$ cat config.mk
export PLATFORM = ihp-sg13g2
export DESIGN_NAME = relu_sched
export DESIGN_NICKNAME = d
export VERILOG_FILES = /design/src/rtl/relu_pkg.sv /design/src/rtl/relu_clamp.sv /design/src/rtl/relu_sched.sv
export SDC_FILE = /design/constraint.sdc
export NUM_CORES = 1
export LEC_CHECK = 0
export BUFFER_PORTS_ARGS = -buffer_cell sg13g2_buf_2
export CAP_MARGIN = 10
export CORE_AREA = 25 25 131 134
export DETAILED_ROUTE_END_ITERATION = 8
export DIE_AREA = 0 0 156 159
export PLACE_DENSITY = 0.85
export SYNTH_ARGS = -nofsm -noshare
export SYNTH_HDL_FRONTEND = slang
export SYNTH_HIERARCHICAL = 1
export SYNTH_SLANG_ARGS = --single-unit
$ cat constraint.sdc
create_clock -name clk -period 1.6 [get_ports clk]
set_input_delay 0.16 -clock clk [delete_from_list [all_inputs] [get_ports clk]]
set_output_delay 0.16 -clock clk [all_outputs]
set_load 0.01 [all_outputs]
$ cat src/rtl/relu_pkg.sv
`default_nettype none
// +--------------------------------------------------------------------------+
// | relu_pkg : shared FSM encoding, width defaults and clog2 helper           |
// | Revision : 1.0                                                            |
// +--------------------------------------------------------------------------+
package relu_pkg;

    localparam int         c_DATA_W_DEF = 32;
    localparam logic [0:0] c_ST_IDLE    = 1'b0;
    localparam logic [0:0] c_ST_BURST   = 1'b1;

    // Never returns less than 1 so an index port always has at least one bit
    function automatic int clog2(input int value);
        int v;
        int r;
        v = value - 1;
        r = 0;
        while (v > 0) begin
            r++;
            v = v >> 1;
        end
        return (r < 1) ? 1 : r;
    endfunction

endpackage
`default_nettype wire

$ cat src/rtl/relu_clamp.sv
`default_nettype none
// +--------------------------------------------------------------------------+
// | relu_clamp : combinational sign clamp, negative words become zero         |
// | Revision   : 1.0                                                          |
// +--------------------------------------------------------------------------+
module relu_clamp
    import relu_pkg::*;
#(
    parameter int DATA_W = c_DATA_W_DEF
) (
    input  logic [DATA_W-1:0] i_data,
    output logic [DATA_W-1:0] o_data
);

    assign o_data = i_data[DATA_W-1] ? '0 : i_data;

endmodule
`default_nettype wire

$ cat src/rtl/relu_sched.sv
`default_nettype none
// +--------------------------------------------------------------------------+
// | relu_sched : round-robin burst scheduler feeding one ReLU output register |
// |              Optional clip counter enabled by RELU_SCHED_STATS_EN         |
// | Revision   : 1.0                                                          |
// +--------------------------------------------------------------------------+
module relu_sched
    import relu_pkg::*;
#(
    parameter int N_REQ  = 4,
    parameter int DATA_W = c_DATA_W_DEF
) (
    input  logic                      clk,
    input  logic                      rst,
    input  logic [N_REQ-1:0]          req_valid,
    input  logic [N_REQ*DATA_W-1:0]   req_data,
    input  logic [N_REQ-1:0]          req_last,
    output logic [N_REQ-1:0]          req_ready,
    output logic                      out_valid,
    output logic [DATA_W-1:0]         out_data,
    output logic [clog2(N_REQ)-1:0]   out_id,
    output logic                      out_last,
    input  logic                      out_ready,
    output logic                      busy
`ifdef RELU_SCHED_STATS_EN
    ,
    input  logic                      clip_clr,
    output logic [31:0]               clip_cnt
`endif
);

    localparam int c_ID_W = clog2(N_REQ);

    logic [0:0]        r_state;
    logic [0:0]        w_state_nxt;
    logic [c_ID_W-1:0] r_grant;
    logic [c_ID_W-1:0] r_last_grant;
    logic [c_ID_W-1:0] w_sel;
    logic              w_any_valid;
    logic              w_gnt_valid;
    logic              w_gnt_last;
    logic [DATA_W-1:0] w_gnt_data;
    logic [DATA_W-1:0] w_relu;
    logic              w_slot_free;
    logic              w_accept;
    logic              w_burst_done;
    logic              r_out_valid;
    logic [DATA_W-1:0] r_out_data;
    logic [c_ID_W-1:0] r_out_id;
    logic              r_out_last;

    // Two passes: indices above the last grant first, then wrap to the bottom
    always_comb begin
        w_sel       = r_last_grant;
        w_any_valid = 1'b0;
        for (int i = 0; i < N_REQ; i++) begin
            if (!w_any_valid && req_valid[i] && (c_ID_W'(i) > r_last_grant)) begin
                w_sel       = c_ID_W'(i);
                w_any_valid = 1'b1;
            end
        end
        for (int i = 0; i < N_REQ; i++) begin
            if (!w_any_valid && req_valid[i]) begin
                w_sel       = c_ID_W'(i);
                w_any_valid = 1'b1;
            end
        end
    end

    always_comb begin
        w_gnt_valid = 1'b0;
        w_gnt_last  = 1'b0;
        w_gnt_data  = '0;
        for (int i = 0; i < N_REQ; i++) begin
            if (r_grant == c_ID_W'(i)) begin
                w_gnt_valid = req_valid[i];
                w_gnt_last  = req_last[i];
                w_gnt_data  = req_data[i*DATA_W +: DATA_W];
            end
        end
    end

    assign w_slot_free  = !r_out_valid || out_ready;
    assign w_accept     = (r_state == c_ST_BURST) && w_gnt_valid && w_slot_free;
    assign w_burst_done = w_accept && w_gnt_last;

    always_comb begin
        w_state_nxt = r_state;
        req_ready   = '0;
        case (r_state)
            c_ST_IDLE: begin
                if (w_any_valid) w_state_nxt = c_ST_BURST;
            end
            c_ST_BURST: begin
                for (int i = 0; i < N_REQ; i++) begin
                    if (r_grant == c_ID_W'(i)) req_ready[i] = w_slot_free;
                end
                if (w_burst_done) w_state_nxt = c_ST_IDLE;
            end
            default: w_state_nxt = c_ST_IDLE;
        endcase
    end

    always_ff @(posedge clk or posedge rst) begin
        if (rst) begin
            r_state      <= c_ST_IDLE;
            r_grant      <= '0;
            r_last_grant <= c_ID_W'(N_REQ - 1);
        end else begin
            r_state <= w_state_nxt;
            if ((r_state == c_ST_IDLE) && w_any_valid) r_grant <= w_sel;
            if (w_burst_done) r_last_grant <= r_grant;
        end
    end

    relu_clamp #(
        .DATA_W (DATA_W)
    ) u_clamp (
        .i_data (w_gnt_data),
        .o_data (w_relu)
    );

    always_ff @(posedge clk or posedge rst) begin
        if (rst) begin
            r_out_valid <= 1'b0;
            r_out_data  <= '0;
            r_out_id    <= '0;
            r_out_last  <= 1'b0;
        end else if (w_accept) begin
            r_out_valid <= 1'b1;
            r_out_data  <= w_relu;
            r_out_id    <= r_grant;
            r_out_last  <= w_gnt_last;
        end else if (out_ready) begin
            r_out_valid <= 1'b0;
        end
    end

    assign out_valid = r_out_valid;
    assign out_data  = r_out_data;
    assign out_id    = r_out_id;
    assign out_last  = r_out_last;
    assign busy      = (r_state == c_ST_BURST);

`ifdef RELU_SCHED_STATS_EN
    logic [31:0] r_clip_cnt;

    // A clear in the same cycle as a clipped beat leaves the counter at zero
    always_ff @(posedge clk or posedge rst) begin
        if (rst) begin
            r_clip_cnt <= '0;
        end else if (clip_clr) begin
            r_clip_cnt <= '0;
        end else if (w_accept && w_gnt_data[DATA_W-1] && (r_clip_cnt != 32'hFFFF_FFFF)) begin
            r_clip_cnt <= r_clip_cnt + 32'd1;
        end
    end

    assign clip_cnt = r_clip_cnt;
`endif

endmodule
`default_nettype wire

# [Word-level counts from Yosys, hierarchy flattened]
# Cells that the tools add are included.
# W data, S select, Z words.
[totals] output_inout_bits=41 ff_bits=41 inputBits=139 wordCells=74
[classes] n_reduce_logical=23 order_cmp=3 eq_ne=3 muxes=37 n_bitwise=1
[op_table] operator="$mux W32" n=4
[op_table] operator="$mux W31" n=1
[op_table] operator="$mux W1" n=23
[op_table] operator="$mux W2" n=7
[op_table] operator="$logic_and A1 B1 Y1" n=13
[op_table] operator="$logic_not A1 Y1" n=7
[op_table] operator="$eq A2 B2 Y1 const B" n=2
[op_table] operator="$gt A2 B2 Y1 const A" n=2
[op_table] operator="$mux W4" n=1
[op_table] operator="$eq A2 B1 Y1 const B" n=1
[op_table] operator="$gt A1 B2 Y1 const A" n=1
[op_table] operator="$logic_not A2 Y1" n=1
[op_table] operator="$pmux W1 S2" n=1
[op_table] operator="$reduce_bool A2 Y1" n=1
[op_table] operator="$logic_or A1 B1 Y1" n=1
[op_table] operator="$not A1 Y1" n=1

# [Depth between registers and ports, before layout]
# Gate-level depths: netlist (run 1).
[logic_depth] word_depth=25 ltp_mapped=7 ltp_nobuf=4

# [Cells and area by module]
# Netlist (run 1), hierarchy kept.
[modules_own_cells] mod="relu_sched" cells_each=164 instances=1 seq_area_each_um2=2008.5 area_per_inst_um2=4454.4
[modules_own_cells] mod="relu_clamp" cells_each=36 instances=1 seq_area_each_um2=0.0 area_per_inst_um2=475.4

# [Worst setup path before layout (run 1)]
# Ideal clock, no wire load.
[synth_timing] path_type="reg-to-reg" from="reg r_grant[0]" to="reg r_out_data[4] (netlist: out_data[4])" required_ns=1.478 synth_period_minus_slack_ns=1.176 stages_incl_launch_ff=7 setup_time_ns=0.122 slack_ns=0.424 arrival_ns=1.054 path_buffers=3 cell_sequence="dfrbpq_1 buf_2 buf_2 buf_4 mux4_1 nor2b_2 mux2_1"
[synth_between] elab_cells_between_ends=15 cone_classes="eq/ne (3); mux (9); reduce/logical (3)"
[synth_rtl] element="start: declaration" line_no="relu_sched.sv:36" source="logic [c_ID_W-1:0] r_grant;"
[synth_rtl] element="start signal: assignment" line_no="relu_sched.sv:111" source="if ((r_state == c_ST_IDLE) && w_any_valid) r_grant <= w_sel;"
[synth_rtl] element="$logic_not A2 Y1" line_no="relu_sched.sv:75" source="if (r_grant == c_ID_W'(i)) begin"
[synth_rtl] element="$mux W32 (3 in series)" line_no="relu_sched.sv:75"
[synth_rtl] element="$mux W32 *" line_no="relu_sched.sv:75"
[synth_rtl] element="net w_gnt_data[4]" line_no="relu_sched.sv:42" source="logic [DATA_W-1:0] w_gnt_data;"
[synth_rtl] element="$mux W31 *" line_no="relu_clamp.sv:15" source="assign o_data = i_data[DATA_W-1] ? '0 : i_data;"
[synth_rtl] element="net w_relu[4]" line_no="relu_sched.sv:43" source="logic [DATA_W-1:0] w_relu;"
[synth_rtl] element="end signal: assignment" line_no="relu_sched.sv:131" source="r_out_data <= w_relu;"
[synth_rtl] element="end: declaration" line_no="relu_sched.sv:48" source="logic [DATA_W-1:0] r_out_data;"
# Mark *: on every way through the listed nets, which the timed path passes. The rest lies on a longest branch.
# A chain may end at the register's enable or synchronous reset.

# [Worst setup path after layout (run 1)]
[layout_timing] from="reg r_grant[0]" to="reg r_out_data[26] (netlist: out_data[26])"
# The elaborated chain is that of the path after synthesis.

==> impl_results.md, run 1 <==
- Status: finished clean
- Post-CTS setup buffers: 0
- Largest net degree at the start of global routing: 9
- Hpwl dp: 12.87 mm
- Detail Route Antenna Nets: 0
- Critical Path Max Stage Delay: 0.31 ns
- Leakage: roughly 0.32 uW
- CTS Hold Bufs: 0
- Post-layout min period: 1.395 ns
- Clock-pin slew on the worst setup and hold paths: 0.05 ns
- Gr usage total: 8.062%
- Layout cell share with drive strength beyond 1: 55.61%
- Post-Syn Nets: 339
- Number of port buffers: ~180
- Synth Instances: 200
- DR WL Metal4: 282 um
- Crit-path slowest cell: dfrbpq_1
- Worst skew pair latency: around 0.23 ns
- Post-synthesis simple-gate area fraction: about an eighth
- Slew Viols, Final: 0
- Initial DRC Count: approximately 160
- Starting density of the core: 44.31%
- Vias in the first global route: 2566
- RSZ-0062 raised after global routing: no
- Mapped Avg Cell Area: 24.65 um^2
- Final setup violation count: 0
- Clock sink count: 41
- Crit-path most repeated cell: buf_1
- Width of the die: 156 um
- Routed Metal3 length: 5.954 mm
- Bufs and invs on worst path: 2
- CP Depth: 5
- Reg2Reg Depth: 5
- Dpl ws: 0.2185 ns
- TritonRoute pass-1 iters: 4
- Initial antenna violation count: 0
- Row Count: 28
- # H-tree levels: 3
- Footprint of the multi-input gates: 2656 um^2
- CP Class: reg -> reg
- Final setup margin: between 0.2 and 0.25 ns
- Final Wtd Congestion: 0.6077
- Worst path cell trace: buf_1 > buf_1 > mux4_1 > nor2b_2 > mux2_1
- Max-fanout violation count: 0
- Final net count: 544
- Antenna cells: 0
- Metal4 GRT Util: 0%
- Fin util: 60.63%
- Min Hold Slack: 0.1754 ns
- Wl on Metal2: between 8 and 9 mm
- Max cap viols: 0
- GRT overflow: 0
- Worst EP required: 1.71 ns
- Syn. warnings: 4
- Critical Path Fanout Max: 8
- Setup TNS: 0 ns
- Sequential area share after synthesis: 40.74%
- Hold Crit Depth: 3
- Power Dens Cells: 840.4 nW/um^2
- Post-synthesis xor/xnor area fraction: 0%
- DRC violations left: 0
- Critical Path AT: 1.51 ns
- Mux cell area share after synthesis: 39.16%
- First-pass GRT wire length: roughly 21 mm
- Period Utilization, post-route: about 87%
- Core ar.: approximately 11000 um^2
- Vias: 2359
- Synth cell types: 24
- Mapped Area: 4930 um^2
- Fin cells: 410
- Final Hold Fails: 0
- Main flop type after synthesis: dfrbpq_1
- Compound-Gate Fraction of Synth Area: 2.392%
- Cells after DPL: 394
- Metal3 Use GR: 11.20%
- Num CTS Buffers: 9
- Seq cells post-synth: roughly 40
- Worst Hold Class: in -> reg
- Reg area: 2009 um^2
- GR Metal2 Demand/Resource: 22.19%
- I/O pins: 180
- Worst Tran Pin Value: 0.3553 ns
- Gr busiest metal: Metal2
- Crit start category: flop
- FMAX: roughly 0.7 GHz
- TritonCTS clock tree: done
- Crit. End Element: flop
- # Taps: 0
- Routed wire per std cell: 36.44 um
- Clock skew: 0.005674 ns
- Main combinational cell family by area after synthesis: multiplexers
- Via/cell ratio: 5.754
- Max clock buf depth: 2
- Clock Tree Root: buf_4
- Post-CTS Resized: 0
- Post-Route WL: 14.94 mm
- Worst VDD drop: 5.981 mV
- Die height: 159 um
- Max-slew headroom: 85.83%
- Delay-heaviest family, CP: buffers and inverters
- Synth-to-Final Area Change: 36.84%
- Die ar.: ~25000 um^2
- # fillers: 572
==> worst reg2reg max path, stage by stage, from the launching register on <==
cell and delay, ns:
dfrbpq_1 0.31, buf_1 0.18, buf_1 0.29, mux4_1 0.31, nor2b_2 0.09, mux2_1 0.11
==> path summary, 6_finish.rpt <==
kind	startpoint	to	slack (ns)
hold reg to reg	out_id[0]	out_id[0]	0.29
min in group asynchronous	rst	out_data[29]	0.30
max in group asynchronous	rst	out_data[2]	0.89
setup reg to reg	r_grant[0]	out_data[26]	0.21
setup / recovery	r_grant[0]	out_data[26]	0.21
hold / removal	out_ready	out_valid	0.18
==> state kept, by name, summed over array words and instances, names as in the netlist <==
name and cells:
out_data 32, out_id 2, out_valid 1, r_grant 2, out_last 1, busy 1
r_last_grant 2
==> final cells by class <==
| type | count | share of cell area, % |
|---|---|---|
| Multi-Input combinational cell | 137 | 39.38 |
| Clock inverter | 7 | 0.5648 |
| Timing Repair Buffer | 211 | 27.92 |
| Clock buffer | 9 | 1.937 |
| Tie cell | 1 | 0.1076 |
| Sequential cell | 41 | 29.77 |
| Inverter | 4 | 0.3228 |
==> placed cells by master (no fill, tap or decap) <==
| cell | instances |
|---|---|
| buf_2 | 186 |
| dfrbpq_1 | 41 |
| mux2_1 | 35 |
| mux4_1 | 34 |
| nor2b_2 | 30 |
| buf_1 | 23 |
| inv_1 | 11 |
| buf_4 | 11 |
| nand2_1 | 7 |
| o21ai_1 | 6 |
| a21oi_1 | 4 |
| nor3_1 | 4 |
| nand3_1 | 3 |
| and2_1 | 3 |
| nor2_1 | 3 |
| nor2b_1 | 2 |
| nand2b_1 | 1 |
| nand2b_2 | 1 |
| a21o_1 | 1 |
| or3_1 | 1 |
| or2_1 | 1 |
| a221oi_1 | 1 |
| tielo | 1 |
==> cells by family after synthesis <==
logic type	Yosys count
muxes	69
and+or+nand+nor	56
DFF	41
buffers and inverters	21
AOI/OAI and AO/OA	12
other	1
==> synth_stat cells, drive strengths merged, types with 4 or more instances <==
cell type  number  area [um^2]
a21oi           4        36.29
buf            17        235.9
dfrbpq         41         2009
inv             4        21.77
mux2           35        635.0
mux4           34         1295
nand2           7        50.80
nor2b          32        399.2
nor3            4        36.29
o21ai           6        54.43
==> report_power, final <==
group / internal [uW] / switching, uW
combinational: 1910 / 1100
sequential: 1990 / 190
clock: 220 / 254
total: 4120 / 1550
==> layer usage <==
layer   share of wire [%]  vias up
Metal1                  -     1232
Metal2                 58     1081
Metal3                 40       46
Metal4                1.9        0
Metal5                  0        -
==> metrics by stage <==
stage,area (um^2),total power [uW]
after global routing,6746,5986
after CTS,6746,5724
after floorplan,4930,4524
after global placement,6577,5143
final,6746,5669
after detailed placement,6577,5236
Note: power is estimated with default switching activity, not from simulation.
==> run 2: changes to the inputs <==
--- a/config.mk
+++ b/config.mk
@@ -7,10 +7,10 @@
 export LEC_CHECK = 0
 export BUFFER_PORTS_ARGS = -buffer_cell sg13g2_buf_2
 export CAP_MARGIN = 10
-export CORE_AREA = 25 25 131 134
+export CORE_AREA = 25 25 130 133
 export DETAILED_ROUTE_END_ITERATION = 8
-export DIE_AREA = 0 0 156 159
-export PLACE_DENSITY = 0.85
+export DIE_AREA = 0 0 155 158
+export PLACE_DENSITY = 0.87
 export SYNTH_ARGS = -nofsm -noshare
 export SYNTH_HDL_FRONTEND = slang
 export SYNTH_HIERARCHICAL = 1
==> impl_results.md, run 2 (synthesis gave the netlist of run 1 again) <==
- CTS Hold Bufs: 0 (unchanged)
- Crit-path slowest cell: dfrbpq_1 (unchanged)
- # H-tree levels: 3 (unchanged)
- Worst skew pair latency: 0.23 ns (about the same)
- First-pass GRT wire length: 20.53 mm (was 21.30 mm)
- Min Hold Slack: 0.2111 ns (was 0.1754 ns)
- TritonRoute pass-1 iters: 4 (unchanged)
- Hold EP: out_valid (unchanged)
- Status: finished clean (unchanged)
- Crit. End Element: output port (was flop)
- Hold Crit Depth: 3 (unchanged)
- Routed Metal3 length: 5.779 mm (was 5.954 mm)
- Max-fanout violation count: 0 (unchanged)
- Power Dens Cells: 835.2 nW/um^2 (was 840.4 nW/um^2)
- Final setup violation count: 0 (unchanged)
- DRC violations left: 0 (unchanged)
- Clock Tree Root: buf_4 (unchanged)
- Gr usage total: 8.016% (was 8.062%)
- FMAX: 0.6999 GHz (was 0.7170 GHz)
- CP startpoint: r_grant[0] (unchanged)
- Clock sink count: 41 (unchanged)
- DR WL Metal4: 420 um (was 282 um)
- RR Startpoint: r_grant[0] (unchanged)
- Fin cells: 411 (was 410)
- Setup TNS: 0 ns (unchanged)
- Worst Hold Class: in -> reg (unchanged)
- Final net count: 545 (was 544)
- Core ar.: 11020 um^2 (was 11130 um^2)
- Antenna cells: 0 (unchanged)
- Max reg flops: 32 (unchanged)
- Critical Path AT: 1.27 ns (was 1.51 ns)
- # Taps: 0 (unchanged)
- Worst EP required: 1.44 ns (was 1.71 ns)
- Worst path cell trace: buf_1 > inv_1 > nor3_1 > buf_2 (was buf_1 > buf_1 > mux4_1 > nor2b_2 > mux2_1)
- Detail Route Antenna Nets: 0 (unchanged)
- Layout cell share with drive strength beyond 1: 54.50% (was 55.61%)
- CP Class: reg -> out (was reg -> reg)
- Max clock buf depth: 2 (unchanged)
- TritonCTS clock tree: done (unchanged)
- Vias: 2305 (was 2359)
- Reg area: 2009 um^2 (unchanged)
- Final Hold Fails: 0 (unchanged)
- Footprint of the multi-input gates: 2656 um^2 (unchanged)
- Commonest non-fill, non-tap cell in the layout: buf_2 (unchanged)
- Post-layout min period: 1.429 ns (was 1.395 ns)
- Initial antenna violation count: 0 (unchanged)
- Beginning of the worst hold path: out_ready (unchanged)
- RSZ-0062 raised after global routing: no (unchanged)
- Clock-pin slew on the worst setup and hold paths: 0.04 ns (was 0.05 ns)
- Slew Viols, Final: 0 (unchanged)
- Crit start category: flop (unchanged)
- Hpwl dp: 12.93 mm (was 12.87 mm)
- Post-Route WL: 14.58 mm (was 14.94 mm)
- Reg2reg end: out_data[25] (was out_data[26])
- Num CTS Buffers: 9 (unchanged)
- Synth-to-Final Area Change: 36.73% (was 36.84%)
- Reg2Reg Depth: 4 (was 5)
- Die height: 158 um (was 159 um)
- Width of the die: 155 um (was 156 um)
- Routed wire per std cell: 35.48 um (was 36.44 um)
- Initial DRC Count: 138 (was 163)
- Via/cell ratio: 5.608 (was 5.754)
- GRT overflow: 0 (unchanged)
- Die ar.: 24490 um^2 (was 24800 um^2)
- Critical Path Max Stage Delay: 0.31 ns (about the same)
- Post-CTS setup buffers: 0 (unchanged)
- Wl on Metal2: 8.383 mm (was 8.705 mm)
- Post-CTS Resized: 0 (unchanged)
- Cells after DPL: 395 (was 394)
- Critical Path Fanout Max: 8 (unchanged)
- Clock skew: 0.004178 ns (was 0.005674 ns)
- Vias in the first global route: 2514 (was 2566)
- Max-slew headroom: 84.88% (was 85.83%)
- Leakage: 0.3173 uW (was 0.3248 uW)
- Period Utilization, post-route: 89.30% (was 87.17%)
- Starting density of the core: 44.72% (was 44.31%)
- Final Wtd Congestion: 0.5949 (was 0.6077)
- # fillers: 574 (was 572)
- Number of port buffers: 179 (unchanged)
- Worst Tran Pin Value: 0.3791 ns (was 0.3553 ns)
- Row Count: 28 (unchanged)
- Worst VDD drop: 6.979 mV (was 5.981 mV)
- Max cap viols: 0 (unchanged)
- Most frequent cells in the layout: 183 x buf_2, 41 x dfrbpq_1, 35 x mux2_1 (was 186 x buf_2, 41 x dfrbpq_1, 35 x mux2_1)
- I/O pins: 180 (unchanged)
- Largest net degree at the start of global routing: 9 (unchanged)
- R2R setup slack: 0.27 ns (was 0.21 ns)
## run 2: worst max-delay path by stage
| stage | to | slack, ns | cells past startpoint |
|---|---|---|---|
| floorplan | out_data[4] | 0.42 | 6 |
| global placement | out_data[26] | 0.36 | 4 |
| detailed placement | out_data[25] | 0.30 | 4 |
| CTS | req_ready[3] | 0.17 | 4 |
| global route | req_ready[3] | 0.05 | 4 |
| finish | req_ready[3] | 0.17 | 4 |
## run 2: critical path, delay by kind of cell, from the launching register on
| family | cells | cell delay [ns] |
|---|---|---|
| buffers and inverters | 3 | 0.61 |
| flip-flops | 1 | 0.31 |
| AND/OR/NAND/NOR | 1 | 0.13 |
## run 2: layer usage
metal	global-route usage, %	part of all wire, %	up-vias
Metal1	-	-	1235
Metal4	0.1534	2.9	0
Metal5	0	0	-
Metal2	21.83	57	1017
Metal3	11.45	40	53
## run 2: area by class of cell
cell class / count / area share [%]
Clock inverter: 7 / 0.5653
Inverter: 4 / 0.3230
Tie cell: 1 / 0.1077
Timing Repair Buffer: 212 / 27.86
Clock buffer: 9 / 1.938
Multi-Input combinational cell: 137 / 39.41
Sequential cell: 41 / 29.80
## run 2: stage by stage
step / instance area, um^2 / setup slack [ns] / total power [uW] / util (%)
6_report: 6741 / 0.1712 / 5630 / 61.14
5_1_grt: 6741 / 0.05183 / 5956 / 61.14
4_1_cts: 6741 / 0.1744 / 5671 / 61.14
3_5_place_dp: 6572 / 0.2967 / 5211 / 59.61
3_3_place_gp: 6572 / 0.3553 / 5131 / 59.61
2_1_floorplan: 4930 / 0.4245 / 4524 / -
## run 2: power breakdown
group | total [uW] | internal [uW] | switching (uW)
registers | 2180 | 1990 | 184
logic | 2990 | 1900 | 1090
clock network | 462 | 220 | 242
==> run 3: changes to the inputs <==
--- a/config.mk
+++ b/config.mk
@@ -7,10 +7,10 @@
 export LEC_CHECK = 0
 export BUFFER_PORTS_ARGS = -buffer_cell sg13g2_buf_2
 export CAP_MARGIN = 10
-export CORE_AREA = 25 25 130 133
+export CORE_AREA = 25 25 135 138
 export DETAILED_ROUTE_END_ITERATION = 8
-export DIE_AREA = 0 0 155 158
-export PLACE_DENSITY = 0.87
+export DIE_AREA = 0 0 160 163
+export PLACE_DENSITY = 0.83
 export SYNTH_ARGS = -nofsm -noshare
 export SYNTH_HDL_FRONTEND = slang
 export SYNTH_HIERARCHICAL = 1
==> constraint.sdc (replaced) <==
create_clock -name clk -period 1.2 [get_ports clk]
set_input_delay 0.12 -clock clk [delete_from_list [all_inputs] [get_ports clk]]
set_output_delay 0.12 -clock clk [all_outputs]
set_load 0.01 [all_outputs]
==> impl_results.md, run 3 (synthesis gave the netlist of run 1 again) <==
- # fillers: 622 (was 574)
- Vias in the first global route: 2525 (was 2514)
- Final Hold Fails: 0 (unchanged)
- DRC violations left: 0 (unchanged)
- RR Startpoint: r_grant[1] (was r_grant[0])
- Post-CTS setup buffers: 0 (unchanged)
- Beginning of the worst hold path: req_valid[2] (was out_ready)
- Crit start category: flop (unchanged)
- Most frequent cells in the layout: 191 x buf_2, 40 x dfrbpq_1, 35 x mux2_1 (was 183 x buf_2, 41 x dfrbpq_1, 35 x mux2_1)
- Post-Route WL: 14.71 mm (was 14.58 mm)
- Width of the die: 160 um (was 155 um)
- Cells after DPL: 396 (was 395)
- Setup TNS: 0 ns (unchanged)
- Number of port buffers: 179 (unchanged)
- Clock Tree Root: buf_4 (unchanged)
- CP Class: reg -> reg (was reg -> out)
- Status: finished clean (unchanged)
- Final setup violation count: 0 (unchanged)
- RSZ-0062 raised after global routing: no (unchanged)
- Power Dens Cells: 1123 nW/um^2 (was 835.2 nW/um^2)
- Worst skew pair latency: 0.22 ns (was 0.23 ns)
- Design area: 6893 um^2 (was 6741 um^2)
- Final Wtd Congestion: 0.5966 (was 0.5949)
- I/O pins: 180 (unchanged)
- Antenna cells: 0 (unchanged)
- # H-tree levels: 3 (unchanged)
- Max-slew headroom: 90.70% (was 84.88%)
- Commonest non-fill, non-tap cell in the layout: buf_2 (unchanged)
- Num CTS Buffers: 9 (unchanged)
- Crit. End Element: flop (was output port)
- TritonRoute pass-1 iters: 4 (unchanged)
- Worst VDD drop: 7.947 mV (was 6.979 mV)
- Die height: 163 um (was 158 um)
- Initial DRC Count: 140 (was 138)
- Core ar.: 12000 um^2 (was 11020 um^2)
- Clock-pin slew on the worst setup and hold paths: 0.05 ns (was 0.04 ns)
- GRT overflow: 0 (unchanged)
- Placed Area: 6670 um^2 (was 6572 um^2)
- Reg area: 2010 um^2 (was 2009 um^2)
- CP startpoint: r_grant[1] (was r_grant[0])
- Worst Hold Class: in -> reg (unchanged)
- Detail Route Antenna Nets: 0 (unchanged)
- Initial antenna violation count: 0 (unchanged)
- Largest net degree at the start of global routing: 9 (unchanged)
- TritonCTS clock tree: done (unchanged)
- Gr usage total: 7.369% (was 8.016%)
- Die ar.: 26080 um^2 (was 24490 um^2)
- Footprint of the multi-input gates: 2664 um^2 (was 2656 um^2)
- Max reg flops: 32 (unchanged)
- Worst EP required: 1.31 ns (was 1.44 ns)
- Critical Path Fanout Max: 8 (unchanged)
- Starting density of the core: 41.09% (was 44.72%)
- Worst Tran Pin Value: 0.2331 ns (was 0.3791 ns)
- Routed wire per std cell: 35.70 um (was 35.48 um)
- Via/cell ratio: 5.498 (was 5.608)
- Fin util: 57.46% (was 61.14%)
- Hpwl dp: 12.96 mm (was 12.93 mm)
- Final net count: 546 (was 545)
- # Taps: 0 (unchanged)
- Synth-to-Final Area Change: 39.82% (was 36.73%)
- Layout cell share with drive strength beyond 1: 59.71% (was 54.50%)
- Fin cells: 412 (was 411)
- Max cap viols: 0 (unchanged)
- Total Power: 7740 uW (was 5630 uW)
- Slew Viols, Final: 0 (unchanged)
- Post-layout min period: around 1.1 ns
- Period Utilization, post-route: 94.01%
- Max clock buf depth: 2 (unchanged)
- First-pass GRT wire length: 20.51 mm (was 20.53 mm)
- Row Count: 29 (was 28)
- Leakage: 0.3764 uW (was 0.3173 uW)
- Clock sink count: 41 (unchanged)
- Vias: 2265 (was 2305)
- Critical Path AT: 1.23 ns (was 1.27 ns)
- FMAX: 0.8864 GHz
- Clock skew: 0.004227 ns (was 0.004178 ns)
- CTS Hold Bufs: 0 (unchanged)
- Max-fanout violation count: 0 (unchanged)
[run 3: per-stage QoR]
step,setup slack (ns),hold slack [ns]
6_report,0.07183,0.1871
5_1_grt,0.008709,0.1782
4_1_cts,0.008915,0.1745
3_5_place_dp,0.01463,0.2891
3_3_place_gp,0.07166,0.2918
2_1_floorplan,0.02446,0.2820
[run 3: worst paths after layout]
path / slack (ns) / endpoint / depth (start not counted)
setup / recovery: 0.07 / out_data[12] / 5
hold / removal: 0.19 / r_grant[0] / 4
setup reg to reg: 0.07 / out_data[12] / 5
hold reg to reg: 0.30 / out_id[0] / 2
max in group asynchronous: 0.61 / out_id[1] / 4
min in group asynchronous: 0.25 / out_data[18] / 2
[run 3: repair_timing]
item,CTS,global route
resized for setup,4,9
setup endpoints to repair,3,22
cloned,0,0
[run 3: layout make-up]
cell class / instances / area share, %
multi-input cells: 137 / 38.64
inverters: 4 / 0.3685
flip-flops and latches: 41 / 29.17
tie cells: 1 / 0.1053
clock inverters: 7 / 0.5528
repair buffers: 213 / 29.27
clock buffers: 9 / 1.895
[run 3: worst max-delay path, cell delays in order (launching register included)]
cell,delay [ns]
dfrbpq_1,0.22
buf_4,0.13
buf_2,0.19
mux4_1,0.28
nor2b_2,0.09
mux2_1,0.11
[run 3: routing by layer]
| layer | wire length (um) | vias up | GRT usage, % |
|---|---|---|---|
| Metal1 | - | 1236 | - |
| Metal2 | 8505 | 979 | 19.52 |
| Metal3 | 5852 | 50 | 10.92 |
| Metal4 | 351 | 0 | 0.1227 |
| Metal5 | 0 | - | 0 |
[run 3: power breakdown]
part / switching (uW) / internal [uW]
Combinational: 1530 / 2690
Sequential: 229 / 2660
Clock: 326 / 293
Total: 2090 / 5650
